--- src/rtl/usb_tx_pkg.sv ---
// Shared types and constants for the USB TX packet scheduler.
// Packets are SYNC, channel, length (big-endian), payload, 8-bit checksum.
package usb_tx_pkg;

    typedef enum logic [2:0] {
        IDLE = 3'd0,
        HDR  = 3'd1,
        PAY  = 3'd2,
        CSUM = 3'd3,
        DONE = 3'd4
    } state_t;

    localparam int unsigned HDR_BYTES         = 4;
    localparam int unsigned CSUM_BYTES        = 1;
    localparam int unsigned LEN_W             = 16;
    localparam int unsigned BYTE_W            = 8;
    localparam logic [7:0]  DEFAULT_SYNC_BYTE = 8'hA5;

    typedef struct packed {
        logic [BYTE_W-1:0] sync;
        logic [BYTE_W-1:0] chan;
        logic [LEN_W-1:0]  len;
    } pkt_hdr_t;

    // Header bytes leave in wire order: sync, channel, len high, len low.
    function automatic logic [BYTE_W-1:0] hdr_byte(input pkt_hdr_t hdr, input logic [1:0] idx);
        case (idx)
            2'd0:    return hdr.sync;
            2'd1:    return hdr.chan;
            2'd2:    return hdr.len[15:8];
            default: return hdr.len[7:0];
        endcase
    endfunction

endpackage

--- src/rtl/rr_arbiter.sv ---
// Combinational round-robin arbiter: first requester at or after ptr_i wins,
// searching upward with wrap-around.
module rr_arbiter #(
    parameter int unsigned NUM_REQ = 2,
    parameter int unsigned IDX_W   = 1
) (
    input  logic [NUM_REQ-1:0] req_i,
    input  logic [IDX_W-1:0]   ptr_i,
    output logic [NUM_REQ-1:0] grant_o,
    output logic [IDX_W-1:0]   idx_o
);

    logic [NUM_REQ-1:0] w_rot;
    logic               w_found;

    // Rotate so bit 0 is the requester at ptr_i.
    assign w_rot = NUM_REQ'({req_i, req_i} >> ptr_i);

    always_comb begin
        w_found = 1'b0;
        idx_o   = '0;
        for (int unsigned off = 0; off < NUM_REQ; off++) begin
            if (!w_found && w_rot[off]) begin
                w_found = 1'b1;
                idx_o   = IDX_W'((32'(ptr_i) + off) % NUM_REQ);
            end
        end
        grant_o = w_found ? (NUM_REQ'(1) << idx_o) : '0;
    end

endmodule

--- src/rtl/usb_tx_scheduler.sv ---
// Round-robin packet scheduler feeding the byte-wide USB TX FIFO write port.
// Frames each grant as header, payload, checksum and throttles on FIFO space.
module usb_tx_scheduler
    import usb_tx_pkg::*;
#(
    parameter int unsigned NUM_REQ        = 2,
    parameter int unsigned TX_FIFO_DEPTH  = 512,
    parameter int unsigned TX_FIFO_WIDTHU = 9,
    parameter logic [7:0]  SYNC_BYTE      = DEFAULT_SYNC_BYTE
) (
    input  logic                      clk_i,
    input  logic                      nrst,
    input  logic                      enable_i,
    input  logic [NUM_REQ-1:0]        req_i,
    input  logic [NUM_REQ*LEN_W-1:0]  len_i,
    output logic [NUM_REQ-1:0]        grant_o,
    input  logic [NUM_REQ-1:0]        tvalid_i,
    input  logic [NUM_REQ*BYTE_W-1:0] tdata_i,
    output logic [NUM_REQ-1:0]        tready_o,
    output logic                      fifo_wrreq_o,
    output logic [BYTE_W-1:0]         fifo_wrdata_o,
    input  logic [TX_FIFO_WIDTHU-1:0] fifo_wrusedw_i,
    input  logic                      fifo_wrfull_i,
    output logic                      busy_o,
    output logic                      pkt_done_o
);

    localparam int unsigned IDX_W  = (NUM_REQ > 1) ? $clog2(NUM_REQ) : 1;
    localparam int unsigned HIDX_W = $clog2(HDR_BYTES);

    state_t              r_state;
    logic [NUM_REQ-1:0]  r_grant;
    logic [IDX_W-1:0]    r_gidx;
    logic [IDX_W-1:0]    r_rr_ptr;
    logic [LEN_W-1:0]    r_remaining;
    logic [BYTE_W-1:0]   r_csum;
    logic [HIDX_W-1:0]   r_hdr_idx;
    logic                r_wrreq;
    logic [BYTE_W-1:0]   r_wrdata;
    logic                r_busy;
    logic                r_pkt_done;

    logic [31:0]         w_free;
    logic                w_space_ok;
    logic [NUM_REQ-1:0]  w_arb_grant;
    logic [IDX_W-1:0]    w_arb_idx;
    logic [LEN_W-1:0]    w_req_len;
    logic [BYTE_W-1:0]   w_tdata;
    logic                w_tvalid;
    logic                w_hs;
    pkt_hdr_t            w_hdr;
    logic [IDX_W-1:0]    w_next_ptr;

    // Margin of two absorbs the one-cycle latency of the registered write.
    assign w_free     = fifo_wrfull_i ? 32'd0 : (32'(TX_FIFO_DEPTH) - 32'(fifo_wrusedw_i));
    assign w_space_ok = (w_free >= 32'd2);

    rr_arbiter #(
        .NUM_REQ (NUM_REQ),
        .IDX_W   (IDX_W)
    ) u_arb (
        .req_i   (req_i),
        .ptr_i   (r_rr_ptr),
        .grant_o (w_arb_grant),
        .idx_o   (w_arb_idx)
    );

    always_comb begin
        w_req_len = '0;
        w_tdata   = '0;
        for (int unsigned i = 0; i < NUM_REQ; i++) begin
            if (w_arb_grant[i]) w_req_len = len_i[LEN_W*i +: LEN_W];
            if (r_grant[i])     w_tdata   = tdata_i[BYTE_W*i +: BYTE_W];
        end
    end

    assign w_tvalid   = |(tvalid_i & r_grant);
    assign w_hs       = (r_state == PAY) && w_space_ok && w_tvalid;
    assign w_hdr      = '{sync: SYNC_BYTE, chan: BYTE_W'(r_gidx), len: r_remaining};
    assign w_next_ptr = (r_gidx == IDX_W'(NUM_REQ - 1)) ? '0 : (r_gidx + IDX_W'(1));

    always_ff @(posedge clk_i or negedge nrst) begin
        if (!nrst) begin
            r_state     <= IDLE;
            r_grant     <= '0;
            r_gidx      <= '0;
            r_rr_ptr    <= '0;
            r_remaining <= '0;
            r_csum      <= '0;
            r_hdr_idx   <= '0;
            r_wrreq     <= 1'b0;
            r_wrdata    <= '0;
            r_busy      <= 1'b0;
            r_pkt_done  <= 1'b0;
        end else begin
            r_wrreq    <= 1'b0;
            r_pkt_done <= 1'b0;
            case (r_state)
                IDLE: begin
                    if (enable_i && |req_i) begin
                        r_grant     <= w_arb_grant;
                        r_gidx      <= w_arb_idx;
                        r_remaining <= w_req_len;
                        r_csum      <= '0;
                        r_hdr_idx   <= '0;
                        r_busy      <= 1'b1;
                        r_state     <= HDR;
                    end
                end
                HDR: begin
                    if (w_space_ok) begin
                        r_wrreq   <= 1'b1;
                        r_wrdata  <= hdr_byte(w_hdr, 2'(r_hdr_idx));
                        r_hdr_idx <= r_hdr_idx + HIDX_W'(1);
                        if (r_hdr_idx == HIDX_W'(HDR_BYTES - 1)) begin
                            r_state <= (r_remaining != '0) ? PAY : CSUM;
                        end
                    end
                end
                PAY: begin
                    if (w_hs) begin
                        r_wrreq     <= 1'b1;
                        r_wrdata    <= w_tdata;
                        r_csum      <= r_csum + w_tdata;
                        r_remaining <= r_remaining - LEN_W'(1);
                        if (r_remaining == LEN_W'(1)) r_state <= CSUM;
                    end
                end
                CSUM: begin
                    if (w_space_ok) begin
                        r_wrreq    <= 1'b1;
                        r_wrdata   <= r_csum;
                        r_pkt_done <= 1'b1;
                        r_state    <= DONE;
                    end
                end
                DONE: begin
                    r_grant  <= '0;
                    r_rr_ptr <= w_next_ptr;
                    r_busy   <= 1'b0;
                    r_state  <= IDLE;
                end
                default: begin
                    r_grant <= '0;
                    r_busy  <= 1'b0;
                    r_state <= IDLE;
                end
            endcase
        end
    end

    assign grant_o       = r_grant;
    assign tready_o      = ((r_state == PAY) && w_space_ok) ? r_grant : '0;
    assign fifo_wrreq_o  = r_wrreq;
    assign fifo_wrdata_o = r_wrdata;
    assign busy_o        = r_busy;
    assign pkt_done_o    = r_pkt_done;

endmodule

--- config.mk ---
export PLATFORM = ihp-sg13g2
export DESIGN_NAME = usb_tx_scheduler
export DESIGN_NICKNAME = d
export VERILOG_FILES = /design/src/rtl/usb_tx_pkg.sv /design/src/rtl/rr_arbiter.sv /design/src/rtl/usb_tx_scheduler.sv
export SDC_FILE = /design/constraint.sdc
export NUM_CORES = 1
export LEC_CHECK = 0
export ABC_AREA = 1
export ABC_CLOCK_PERIOD_IN_PS = 1500
export BUFFER_PORTS_ARGS = -buffer_cell sg13g2_buf_2
export CORE_ASPECT_RATIO = 0.6
export CORE_MARGIN = 20
export CORE_UTILIZATION = 30
export DETAILED_ROUTE_END_ITERATION = 12
export GPL_ROUTABILITY_DRIVEN = 0
export GPL_TIMING_DRIVEN = 0
export SKIP_LAST_GASP = 1
export SYNTH_ARGS = -nofsm -noshare
export SYNTH_HDL_FRONTEND = slang
export SYNTH_HIERARCHICAL = 1
export SYNTH_SLANG_ARGS = --single-unit
--- constraint.sdc ---
create_clock -name clk_i -period 1.5 [get_ports clk_i]
set_input_delay 0.3 -clock clk_i [delete_from_list [all_inputs] [get_ports clk_i]]
set_output_delay 0.3 -clock clk_i [all_outputs]
set_load 0.05 [all_outputs]
== Word level (Yosys, flattened, before mapping) ==
Cells that the tools add are included.

* Bitwise logic cells: 2
* Muxes and demuxes: 42
* Shift operators: 2
* $add $sub $neg: 6
* Reduce and logical (&&, ||, !) cells: 21
* Magnitude comparators: 1
* Equality and inequality tests: 14

{| class="wikitable"
|+ Operators with widths
! kind !! count
|-
| 16-bit two-way mux || 4
|-
| 8-bit two-way mux || 7
|-
| 8-bit case mux with 3 select lines || 2
|-
| 32-bit by 2-bit >= comparator with 1-bit output (second input constant) || 1
|-
| 32-bit two-way mux || 1
|-
| 16-bit case mux with 2 select lines || 1
|-
| 3-bit two-way mux || 6
|-
| 16-bit by 1-bit == test with 1-bit output (second input constant) || 1
|-
| 8-bit case mux with 2 select lines || 1
|-
| 16-bit nonzero test || 1
|-
| 16-bit by 1-bit subtractor with 16-bit output (second input constant) || 1
|-
| 3-bit case mux with 4 select lines || 1
|-
| 10-bit by 9-bit subtractor with 11-bit output (first input constant) || 1
|-
| 1-bit two-way mux || 10
|-
| 2-bit two-way mux || 5
|-
| 2-bit != test (second input constant) || 5
|-
| 8-bit adder || 1
|-
| 2-bit case mux with 2 select lines || 2
|-
| 3-bit by 2-bit == test with 1-bit output (second input constant) || 2
|-
| 3-bit AND reduction || 2
|-
| 6-bit AND reduction || 1
|-
| 2-bit OR reduction || 3
|-
| 2-bit == test (second input constant) || 2
|-
| 1-bit logical AND || 4
|-
| other kinds (19) || 23
|}

* Logic and storage cells: 99
* Flip-flop bits (word level): 44

== Logic depth before layout (Yosys ltp) ==
Gate-level depths: netlist of run 1.

* Depth in word-level cells: 11
* Gate-level depth with buffers: 19

== By module ==
The synthesis of run 1 kept the hierarchy.

{| class="wikitable"
|+ Modules (own cells, without submodules)
! module !! instances !! area each (µm²) !! cells an instance
|-
| usb_tx_scheduler || 1 || 5,159.4 || 379
|-
| rr_arbiter || 1 || 65.3 || 6
|}

== Least setup slack after synthesis of run 1 ==
OpenSTA, ideal clock, no wires.

* Path type: input to register
* Start: in fifo_wrusedw_i[3]
* End: reg r_wrdata[6], in the netlist fifo_wrdata_o[6]
* Buffers on the path: 2
* Arrival: 1,626 ps
* Stages: 13
* Path slack: -250 ps
* Cell sequence: and3_1 -> nand4_1 -> nand2_1 -> inv_1 -> nand2_1 -> nor2_1 -> nand2_1 -> nand3_1 -> and3_1 -> buf_2 -> buf_1 -> nor2_1 -> a21oi_1

* Longest elaborated chain between the ends: 7

{| class="wikitable"
|+ RTL lines
! element !! line !! source
|-
| start, declared || usb_tx_scheduler.sv:22 || <nowiki>input logic [TX_FIFO_WIDTHU-1:0] fifo_wrusedw_i,</nowiki>
|-
| 10-bit by 9-bit subtractor with 11-bit output * || usb_tx_scheduler.sv:55 || <nowiki>assign w_free = fifo_wrfull_i ? 32'd0 : (32'(TX_FIFO_DEPTH) - 32'(fifo_wrusedw_i));</nowiki>
|-
| 32-bit two-way mux * || usb_tx_scheduler.sv:55 ||
|-
| 32-bit by 2-bit >= comparator with 1-bit output * || usb_tx_scheduler.sv:56 || <nowiki>assign w_space_ok = (w_free >= 32'd2);</nowiki>
|-
| 1-bit logical AND (2 in a row) || usb_tx_scheduler.sv:78 || <nowiki>assign w_hs = (r_state == PAY) && w_space_ok && w_tvalid;</nowiki>
|-
| 2-bit != test (no source line) || -- ||
|-
| 4-bit AND reduction (no source line) * || -- ||
|-
| end signal, assigned || usb_tx_scheduler.sv:113 || <nowiki>r_wrdata <= hdr_byte(w_hdr, 2'(r_hdr_idx));</nowiki>
|-
| end signal, assigned || usb_tx_scheduler.sv:123 || <nowiki>r_wrdata <= w_tdata;</nowiki>
|-
| end signal, assigned || usb_tx_scheduler.sv:132 || <nowiki>r_wrdata <= r_csum;</nowiki>
|-
| end, declared || usb_tx_scheduler.sv:39 || <nowiki>logic [BYTE_W-1:0] r_wrdata;</nowiki>
|}

Every way passes the cells marked *; elsewhere a longest branch is shown, timed or not.
A chain may end at the register's enable or synchronous reset.

== Final worst setup path of run 1 ==
* Start: reg r_remaining[1]
* End: reg r_remaining[12]

* Longest elaborated chain between the ends: 3

{| class="wikitable"
|+ RTL lines
! element !! line !! source
|-
| start, declared || usb_tx_scheduler.sv:35 || <nowiki>logic [LEN_W-1:0] r_remaining;</nowiki>
|-
| start signal, assigned || usb_tx_scheduler.sv:103 || <nowiki>r_remaining <= w_req_len;</nowiki>
|-
| start signal, assigned || usb_tx_scheduler.sv:125 || <nowiki>r_remaining <= r_remaining - LEN_W'(1);</nowiki>
|-
| 16-bit by 1-bit subtractor with 16-bit output || usb_tx_scheduler.sv:125 ||
|-
| 16-bit two-way mux || usb_tx_scheduler.sv:121 || <nowiki>if (w_hs) begin</nowiki>
|-
| 16-bit case mux with 2 select lines || usb_tx_scheduler.sv:98 || <nowiki>case (r_state)</nowiki>
|}

Every way passes these cells. The select of a mux whose other input is x is not followed.

==> results of run 1 <==
==> logic make-up after synthesis <==
| kind of cell | Yosys count |
|---|---|
| buffers and inverters | 55 |
| AOI/OAI and AO/OA | 111 |
| DFF | 44 |
| and+or+nand+nor | 166 |
| xor gates and xnor gates | 9 |
==> power breakdown <==
| group | switching (mW) | internal, mW | total [mW] |
|---|---|---|---|
| Sequential | 0.288 | 2.32 | 2.61 |
| Combinational | 1.92 | 1.34 | 3.26 |
| Clock | 0.328 | 0.449 | 0.778 |
| Total | 2.53 | 4.12 | 6.65 |
==> path summary, 6_finish.rpt <==
check	startpoint	end	slack, ps	depth (start not counted)
min in group asynchronous	nrst	fifo_wrreq_o	480	2
max	r_remaining[1]	r_remaining[12]	-150	17
min	r_gidx	r_rr_ptr	280	1
max in group asynchronous	nrst	r_hdr_idx[0]	460	4
max reg2reg	r_remaining[1]	r_remaining[12]	-150	17
min reg2reg	r_gidx	r_rr_ptr	280	1
==> state kept, by name, indices dropped and copies added, names as in the netlist, 2 cells and up <==
register,cells
fifo_wrdata_o,8
r_csum,8
r_hdr_idx,2
r_remaining,16
r_state,3
grant_o,2
==> per-layer routing <==
layer | GRT usage | part of all wire | vias up
Metal1 | - | - | 1776
Metal2 | 0.162 | 0.46 | 1584
Metal3 | 0.133 | 0.50 | 113
Metal4 | 0.00153 | 0.043 | 2
Metal5 | 0 | 0.0015 | -
==> worst max-delay path, delay by kind of cell, from the launching register on <==
kind                   cells  cell delay [ps]
AND/OR/NAND/NOR           10              810
buffers and inverters      5              380
flip-flops                 1              200
AO/OA/AOI/OAI              2              170
==> cells in the final DEF (no fill, tap or decap), drive strengths merged <==
| cell | instances |
|---|---|
| nor2b | 4 |
| a22oi | 20 |
| and3 | 4 |
| nand3 | 12 |
| a21oi | 26 |
| xor2 | 2 |
| nor4 | 4 |
| and4 | 1 |
| nand3b | 3 |
| or2 | 2 |
| nand2b | 6 |
| buf | 220 |
| nand2 | 70 |
| dfrbpq | 44 |
| nand4 | 2 |
| xnor2 | 7 |
| o21ai | 45 |
| a221oi | 16 |
| a21o | 4 |
| inv | 43 |
| nor3 | 5 |
| nor2 | 52 |
| and2 | 1 |
==> stage by stage <==
| step | setup WS (ps) | instances | TNS, ps | hold slack (ps) | instance area [um^2] |
|---|---|---|---|---|---|
| floorplan | 6.68 | 385 | 0 | 257 | 5270 |
| global placement | -307 | 464 | -4990 | 266 | 5990 |
| detailed placement | -449 | 486 | -10660 | 278 | 6150 |
| CTS | -52.6 | 589 | -147 | 287 | 7190 |
| global route | -274 | 593 | -2570 | 311 | 7360 |
| finish | -149 | 593 | -1050 | 284 | 7360 |
==> layout make-up <==
class                      instances  area share
multi-input combinational        286       0.380
timing repair buffer             196       0.234
sequential                        44       0.295
buffer                            15      0.0246
clock buffer                       9      0.0288
clock inverter                     4     0.00296
inverter                          39      0.0350
==> what timing repair did <==
action / CTS / global route
gates resized for setup: 39 / 33
setup buffers: 101 / 28
endpoints found under the setup margin: 32 / 32
hold buffers: 0 / 0
hold endpoints to repair: 0 / 0
pin swaps: 22 / 28
==> results.yml, run 1 <==
run_status:
  status: "complete, but fails checks"
  violations: "setup timing"
pwr:
  power.total_mw: 6.65
  peakVddDrop_v: 0.0155
  leakage_nw: 623
  power.density_nw_per_um2: 903
sta:
  layout_setup_ws_ps: -149
  finalSetupViolCount: 11
  clock_skew_ps: 4.21
  max_freq_mhz: 606
  worst_slew_pin_slew_ps: 377
  slew_headroom: 0.850
  min_period_ps: 1650
  rsz0062_at_grt: "yes"
  drv_fanout: 0
  drv_slew: 0
  finalCritPeriodShare: 1.10
  finalHoldViolCount: 0
yosys:
  synth.top_cell.area_share: 0.413
  yosys_warnings: 4
  synth_comb_area_leader: "simple AND/OR/NAND/NOR gates"
  netlist_area_um2: 5230
  synth_top_flop_cell: "dfrbpq_1"
  synth_xor_area_frac: 0.0250
  syn_inst: 385
  synth_simple_gate_area_frac: 0.265
  synth_compound_area_frac: 0.220
  yosysMostFrequentCell: "nand2_1"
  synth_seq_cells: 44
  yosysSeqAreaShare: 0.413
  synth.area.top_cells: "dfrbpq_1 41%, nand2_1 8.6%, o21ai_1 7.8%"
  synth_mux_area_frac: 0
  synthTopCellsByCount: "62 x nand2_1, 45 x nor2_1, 45 x o21ai_1"
  synth_cell_types: 32
  syn_avg_cell_area_um2: 13.6
  synth_top_cell_by_area: "dfrbpq_1"
  syn_nets: 450
worst_setup_path:
  crit_top_cell: "nor2_2"
  crit_path_top_delay_cell: "dfrbpq_2"
  critical_path.cell_chain: "inv_4 > nand3_1 > buf_1 > nor2_2 > nand2_2 > nor2_2 > nand2_2 > nor2_2 > nand2b_2 > nor2_2 > nand2_2 > nor2_2 > buf_2 > buf_8 > buf_1 > o21ai_1 > a21o_1"
  cp.required_ps: 1560
  cp.arrival_ps: 1710
  crit_path_max_incr_delay_ps: 200
  startpoint_type: "flop"
  crit_path_end_kind: "flop"
  worstPathMaxFanout: 4
  worst-setup-path-type: "flop to flop"
floorplan:
  tap_cells: 0
  start_util: 0.313
  rows: 26
  die_y_um: 142
  core_area_um2: 16700
  die_area_um2: 29900
  die_w_um: 210
  io_pins: 80
layout:
  syn_to_final_growth_pct: 40.9
  nNetsFinal: 656
  final_layout_size_suffix_gt1_frac: 0.310
  ff_latch_area_um2: 2170
  diodes: 0
  fin_util: 0.441
  n_fill_cell: 1055
  multi_input_area_um2: 2800
global_route:
  grtUsageTotal: 0.0734
  grt_max_degree: 9
  overflow: 0
  first_global_vias: 3560
  grt_pass1_wl_um: 24700
  antenna_found_initial: 0
clock_tree:
  cts.clk_slew.worst_paths_ps: 30
  cts_buffers: 9
  clk_path_buf_depth: 2
  clockRootBuffer: "buf_8"
  clkSinkCount: 44
  h-tree-depth: 3
  clk_latency_ps: 180
  cts_tree: "done"
detailed_routing:
  drt-pass1-iter-count: 5
  vias: 3475
  drc: 0
  wl_metal3_um: 8160
  ant_nets: 0
  wl_metal4_um: 702
  via_per_inst: 5.86
  wl_per_cell_um: 27.5
  drt-metal2-wl_um: 7440
  routed_wl_um: 16300
  drt_iter0_drc: 210
placement:
  post-dp-hpwl_um: 12300
  port_buffers: 79
min_path:
  hp-class: "flop to flop"
job:
  maxCapViolations: 0
(Power assumes the default switching activity.)
==> run 2, diff against run 1 <==
BUFFER_PORTS_ARGS = not set   (was -buffer_cell sg13g2_buf_2)
DONT_BUFFER_PORTS = 1   (was not set)
==> results.yml, run 2 (synthesis results as in run 1) <==
run_status:
  status: "complete, but fails checks"
  violations: "setup timing"
pwr:
  power_switching_mw: 2.66
  combPwrFrac: 0.486
  p_int_mw: 4.45
  leakage_nw: 657
  seqPwrFrac: 0.405
  peakVddDrop_v: 0.0232
  power_frac_clock: 0.109
  power.density_nw_per_um2: 1020
  swShare: 0.374
clock_tree:
  cts.clk_slew.worst_paths_ps: 30
  clk_path_buf_depth: 2
  h-tree-depth: 3
  cts_tree: "done"
  clockRootBuffer: "buf_8"
  cts_buffers: 9
  clk_latency_ps: 180
  clkSinkCount: 44
  hold_buffers: 0
floorplan:
  core_area_um2: 16700
  die_w_um: 210
  die_area_um2: 29900
  rows: 26
  io_pins: 80
  tap_cells: 0
  start_util: 0.313
  die_y_um: 142
sta:
  finalCritPeriodShare: 1.14
  min_period_ps: 1720
  rsz0062_at_grt: "yes"
  finalHoldViolCount: 0
  drv_fanout: 0
  whs_ps: 226
  clock_skew_ps: 5.59
  finalSetupViolCount: 33
  max_freq_mhz: 583
  slew_headroom: 0.849
  worst_slew_pin_slew_ps: 378
  layout_setup_ws_ps: -216
  drv_slew: 0
worst_setup_path:
  cpLargestDelayFamily: "simple AND/OR/NAND/NOR gates"
  crit_path_top_delay_cell: "dfrbpq_2"
  crit_top_cell: "nand2_2"
  cp_num_buf_inv: 3
  cp.arrival_ps: 1780
  crit_path_max_incr_delay_ps: 250
  worst-setup-path-type: "flop to flop"
  crit_path_end_kind: "flop"
  worstPathMaxFanout: 5
  startpoint_type: "flop"
  cp.required_ps: 1560
  critical_path.cell_chain: "buf_8 > buf_16 > buf_2 > a22oi_1 > xnor2_1 > nand2_1 > nand2_2 > nand2_2 > nand2_2 > nand2_2 > nand2_2 > nand2_2 > nand2_2 > nand2_2 > nand3_1 > nand3_1 > nand2_1"
placement:
  port_buffers: 0
  post-dp-hpwl_um: 11300
  dpl-instance-area_um2: 5380
min_path:
  hp-class: "primary input to async pin"
layout:
  largest_reg_flops: 16
  nNetsFinal: 587
  diodes: 0
  final_cell_area_um2: 6970
  most-common-layout-cells: "113 x buf_1, 45 x o21ai_1, 45 x nand2_1"
  final_common_cell: "buf_1"
  fin_util: 0.417
  syn_to_final_growth_pct: 33.3
  final_layout_size_suffix_gt1_frac: 0.198
  largest-register: "r_remaining"
global_route:
  antenna_found_initial: 0
  grt_max_degree: 45
  grtUsageTotal: 0.0725
  overflow: 0
  first_global_vias: 3318
  grt_pass1_wl_um: 24000
detailed_routing:
  routed_wl_um: 16300
  wl_per_cell_um: 31.1
  via_per_inst: 6.30
  drt-pass1-iter-count: 4
  drt_iter0_drc: 215
  vias: 3303
  drc: 0
  ant_nets: 0
job:
  maxCapViolations: 0
[run 2: cell types whose count changed in the layout (fill, tap and decap cells not counted), sizes merged]
cell / previous run / this run
buf: 220 / 151
[run 2: path summary, 6_finish.rpt]
| check | start | endpoint | slack (ps) | cells past startpoint |
|---|---|---|---|---|
| max | grant_o[1] | r_csum[7] | -220 | 17 |
| max reg2reg | grant_o[1] | r_csum[7] | -220 | 17 |
| min reg2reg | r_gidx | r_rr_ptr | 300 | 1 |
| max in group asynchronous | nrst | r_rr_ptr | 1220 | 0 |
| min | nrst | r_remaining[8] | 230 | 0 |
| min in group clk_i | fifo_wrfull_i | pkt_done_o | 270 | 3 |
[run 2: cell type report]
type / instances / area [um^2]
flip-flops and latches: 44 / 2170
plain buffers: 16 / 269
fillers: 1022 / 9730
clock buffers: 9 / 212
clock inverters: 4 / 21.8
multi-input cells: 286 / 2810
repair buffers: 126 / 1230
inverters: 39 / 258
[run 2: power by group through the flow]
| stage | Clock [mW] | Sequential [mW] | Combinational [mW] |
|---|---|---|---|
| after global placement | 0 | 2.88 | 2.00 |
| after global routing | 0.824 | 2.92 | 3.75 |
| after detailed placement | 0 | 2.89 | 2.16 |
| after CTS | 0.784 | 2.88 | 3.18 |
| final | 0.774 | 2.88 | 3.45 |
| after floorplan | 0 | 2.78 | 1.56 |
[run 2: metrics by stage]
step | setup slack, ps | power (mW) | std cells | TNS, ps
5_1_grt | -356 | 7.49 | 524 | -6880
3_3_place_gp | -307 | 4.88 | 385 | -7500
3_5_place_dp | -548 | 5.05 | 400 | -13690
6_report | -216 | 7.11 | 524 | -3120
2_1_floorplan | 6.68 | 4.34 | 385 | 0
4_1_cts | -160 | 6.84 | 524 | -2580
[run 2: what timing repair did]
action                                  in CTS  in global routing
gates resized for setup                     67                 16
setup buffers                              133                 19
endpoints found under the setup margin      35                 35
pin swaps                                   28                 25
[run 2: per-layer routing]
layer	track usage	vias up	part of all wire	wire length, um
Metal1	-	1636	-	-
Metal2	0.160	1509	0.44	7120
Metal4	0.00153	2	0.055	890
Metal3	0.132	156	0.51	8260
Metal5	0	-	0.0014	23
==> run 3, diff against run 2 <==
ABC_CLOCK_PERIOD_IN_PS = 1800   (was 1500)
clock period = 1.8 ns   (was 1.5 ns; I/O delays follow)
==> results.yml, run 3 (synthesis results as in run 1) <==
run_status:
  status: "finished, final reports clean"
sta:
  drv_fanout: 0
  finalSetupViolCount: 0
  clock_skew_ps: 5.40
  fin_setup_tns_ps: 0
  min_period_ps: 1730
  worst_slew_pin_slew_ps: 359
  drv_slew: 0
  rsz0062_at_grt: "yes"
  layout_setup_ws_ps: 65.3
  slew_headroom: 0.857
  finalHoldViolCount: 0
  max_freq_mhz: 576
  finalCritPeriodShare: 0.964
layout:
  diodes: 0
  layoutNonFillerInstCount: 479
  final_layout_size_suffix_gt1_frac: 0.161
  largest-register: "r_remaining"
  nNetsFinal: 542
  syn_to_final_growth_pct: 19.0
  final_common_cell: "buf_1"
  fin_util: 0.372
  largest_reg_flops: 16
  most-common-layout-cells: "84 x buf_1, 45 x o21ai_1, 45 x nand2_1"
  n_fill_cell: 1095
worst_setup_path:
  cpLargestDelayFamily: "buffers and inverters"
  crit_path_end_kind: "flop"
  worst-setup-path-type: "flop to flop"
  r2r_slack_ps: 70
  cp_num_buf_inv: 7
  critical_path.cell_chain: "buf_8 > buf_16 > inv_8 > buf_1 > nor2_2 > nand2_2 > nand3_1 > nand2_2 > buf_1 > buf_4 > buf_2 > a21oi_1 > o21ai_1 > o21ai_1"
  worstPathMaxFanout: 8
  cp.arrival_ps: 1780
  cp.required_ps: 1850
  path_depth: 14
  startpoint_type: "flop"
  crit_path_max_incr_delay_ps: 270
  crit_path_top_delay_cell: "dfrbpq_2"
  rr_worst_depth: 14
pwr:
  power.density_nw_per_um2: 817
  leakage_nw: 681
  peakVddDrop_v: 0.0191
detailed_routing:
  drt-pass1-iter-count: 4
  drc: 0
  via_per_inst: 6.32
  drt_iter0_drc: 153
  ant_nets: 0
  vias: 3025
  wl_per_cell_um: 30.7
  routed_wl_um: 14700
floorplan:
  tap_cells: 0
  core_area_um2: 16700
  die_w_um: 210
  die_area_um2: 29900
  rows: 26
  die_y_um: 142
  io_pins: 80
  start_util: 0.313
clock_tree:
  hold_buffers: 0
  cts_buffers: 9
  cts.clk_slew.worst_paths_ps: 30
  h-tree-depth: 3
  clockRootBuffer: "buf_8"
  clk_path_buf_depth: 2
  clkSinkCount: 44
  cts_tree: "done"
  clk_latency_ps: 180
global_route:
  first_global_vias: 3075
  antenna_found_initial: 0
  grt_pass1_wl_um: 21500
  overflow: 0
  grtUsageTotal: 0.0648
  grt_max_degree: 45
placement:
  port_buffers: 0
  preCtsSetupSlack_ps: -390
  dp.cells: 400
  post-dp-hpwl_um: 11300
job:
  maxCapViolations: 0
min_path:
  hp-class: "flop to flop"
  whs_path_depth: 1
[run 3: cell count changes in the layout (fill, tap and decap cells not counted)]
cell and change:
a21oi_1 +7, a21oi_2 -7, buf_1 -29, buf_16 -5, buf_2 -2, buf_4 +2
buf_8 -11, inv_1 +1, inv_4 -1, nor3_1 +3, nor3_2 -3
[run 3: timing repair]
action | CTS | global route
resized for setup | 24 | 20
setup endpoints to repair | 31 | 31
setup buffers | 42 | 33
pin swaps | 11 | 26
[run 3: per-layer routing]
metal,vias to the layer above,track usage,wire [um]
Metal3,96,0.126,7790
Metal5,-,0,55
Metal4,10,0.00199,512
Metal1,1545,-,-
Metal2,1374,0.132,6320
[run 3: area by class of cell]
class                      count  area [um^2]  share of cell area
sequential                    44         2170               0.349
inverter                      39          252              0.0406
timing repair buffer          81          642               0.103
multi-input combinational    286         2750               0.443
clock buffer                   9          212              0.0342
clock inverter                 4         21.8             0.00350
buffer                        16          167              0.0269
[run 3: final timing paths]
path                             from         endpoint
setup reg to reg           grant_o[1]  r_remaining[15]
hold reg to reg                r_gidx         r_rr_ptr
setup / recovery           grant_o[1]  r_remaining[15]
max in group asynchronous        nrst       grant_o[1]
hold / removal                 r_gidx         r_rr_ptr
min in group asynchronous        nrst   r_remaining[8]
[run 3: through the flow]
stage | instance area [um^2] | hold WS [ps] | total power [mW]
after floorplan | 5230 | 257 | 3.57
after global placement | 5230 | 269 | 4.02
after detailed placement | 5340 | 275 | 4.16
after CTS | 5960 | 283 | 4.92
after global routing | 6220 | 305 | 5.36
final | 6220 | 284 | 5.08
[run 3: power by group]
group          internal (mW)  total [mW]  switching (mW)
combinational          0.803        2.04            1.24
clock                  0.374       0.643           0.268
sequential              1.94        2.40           0.463
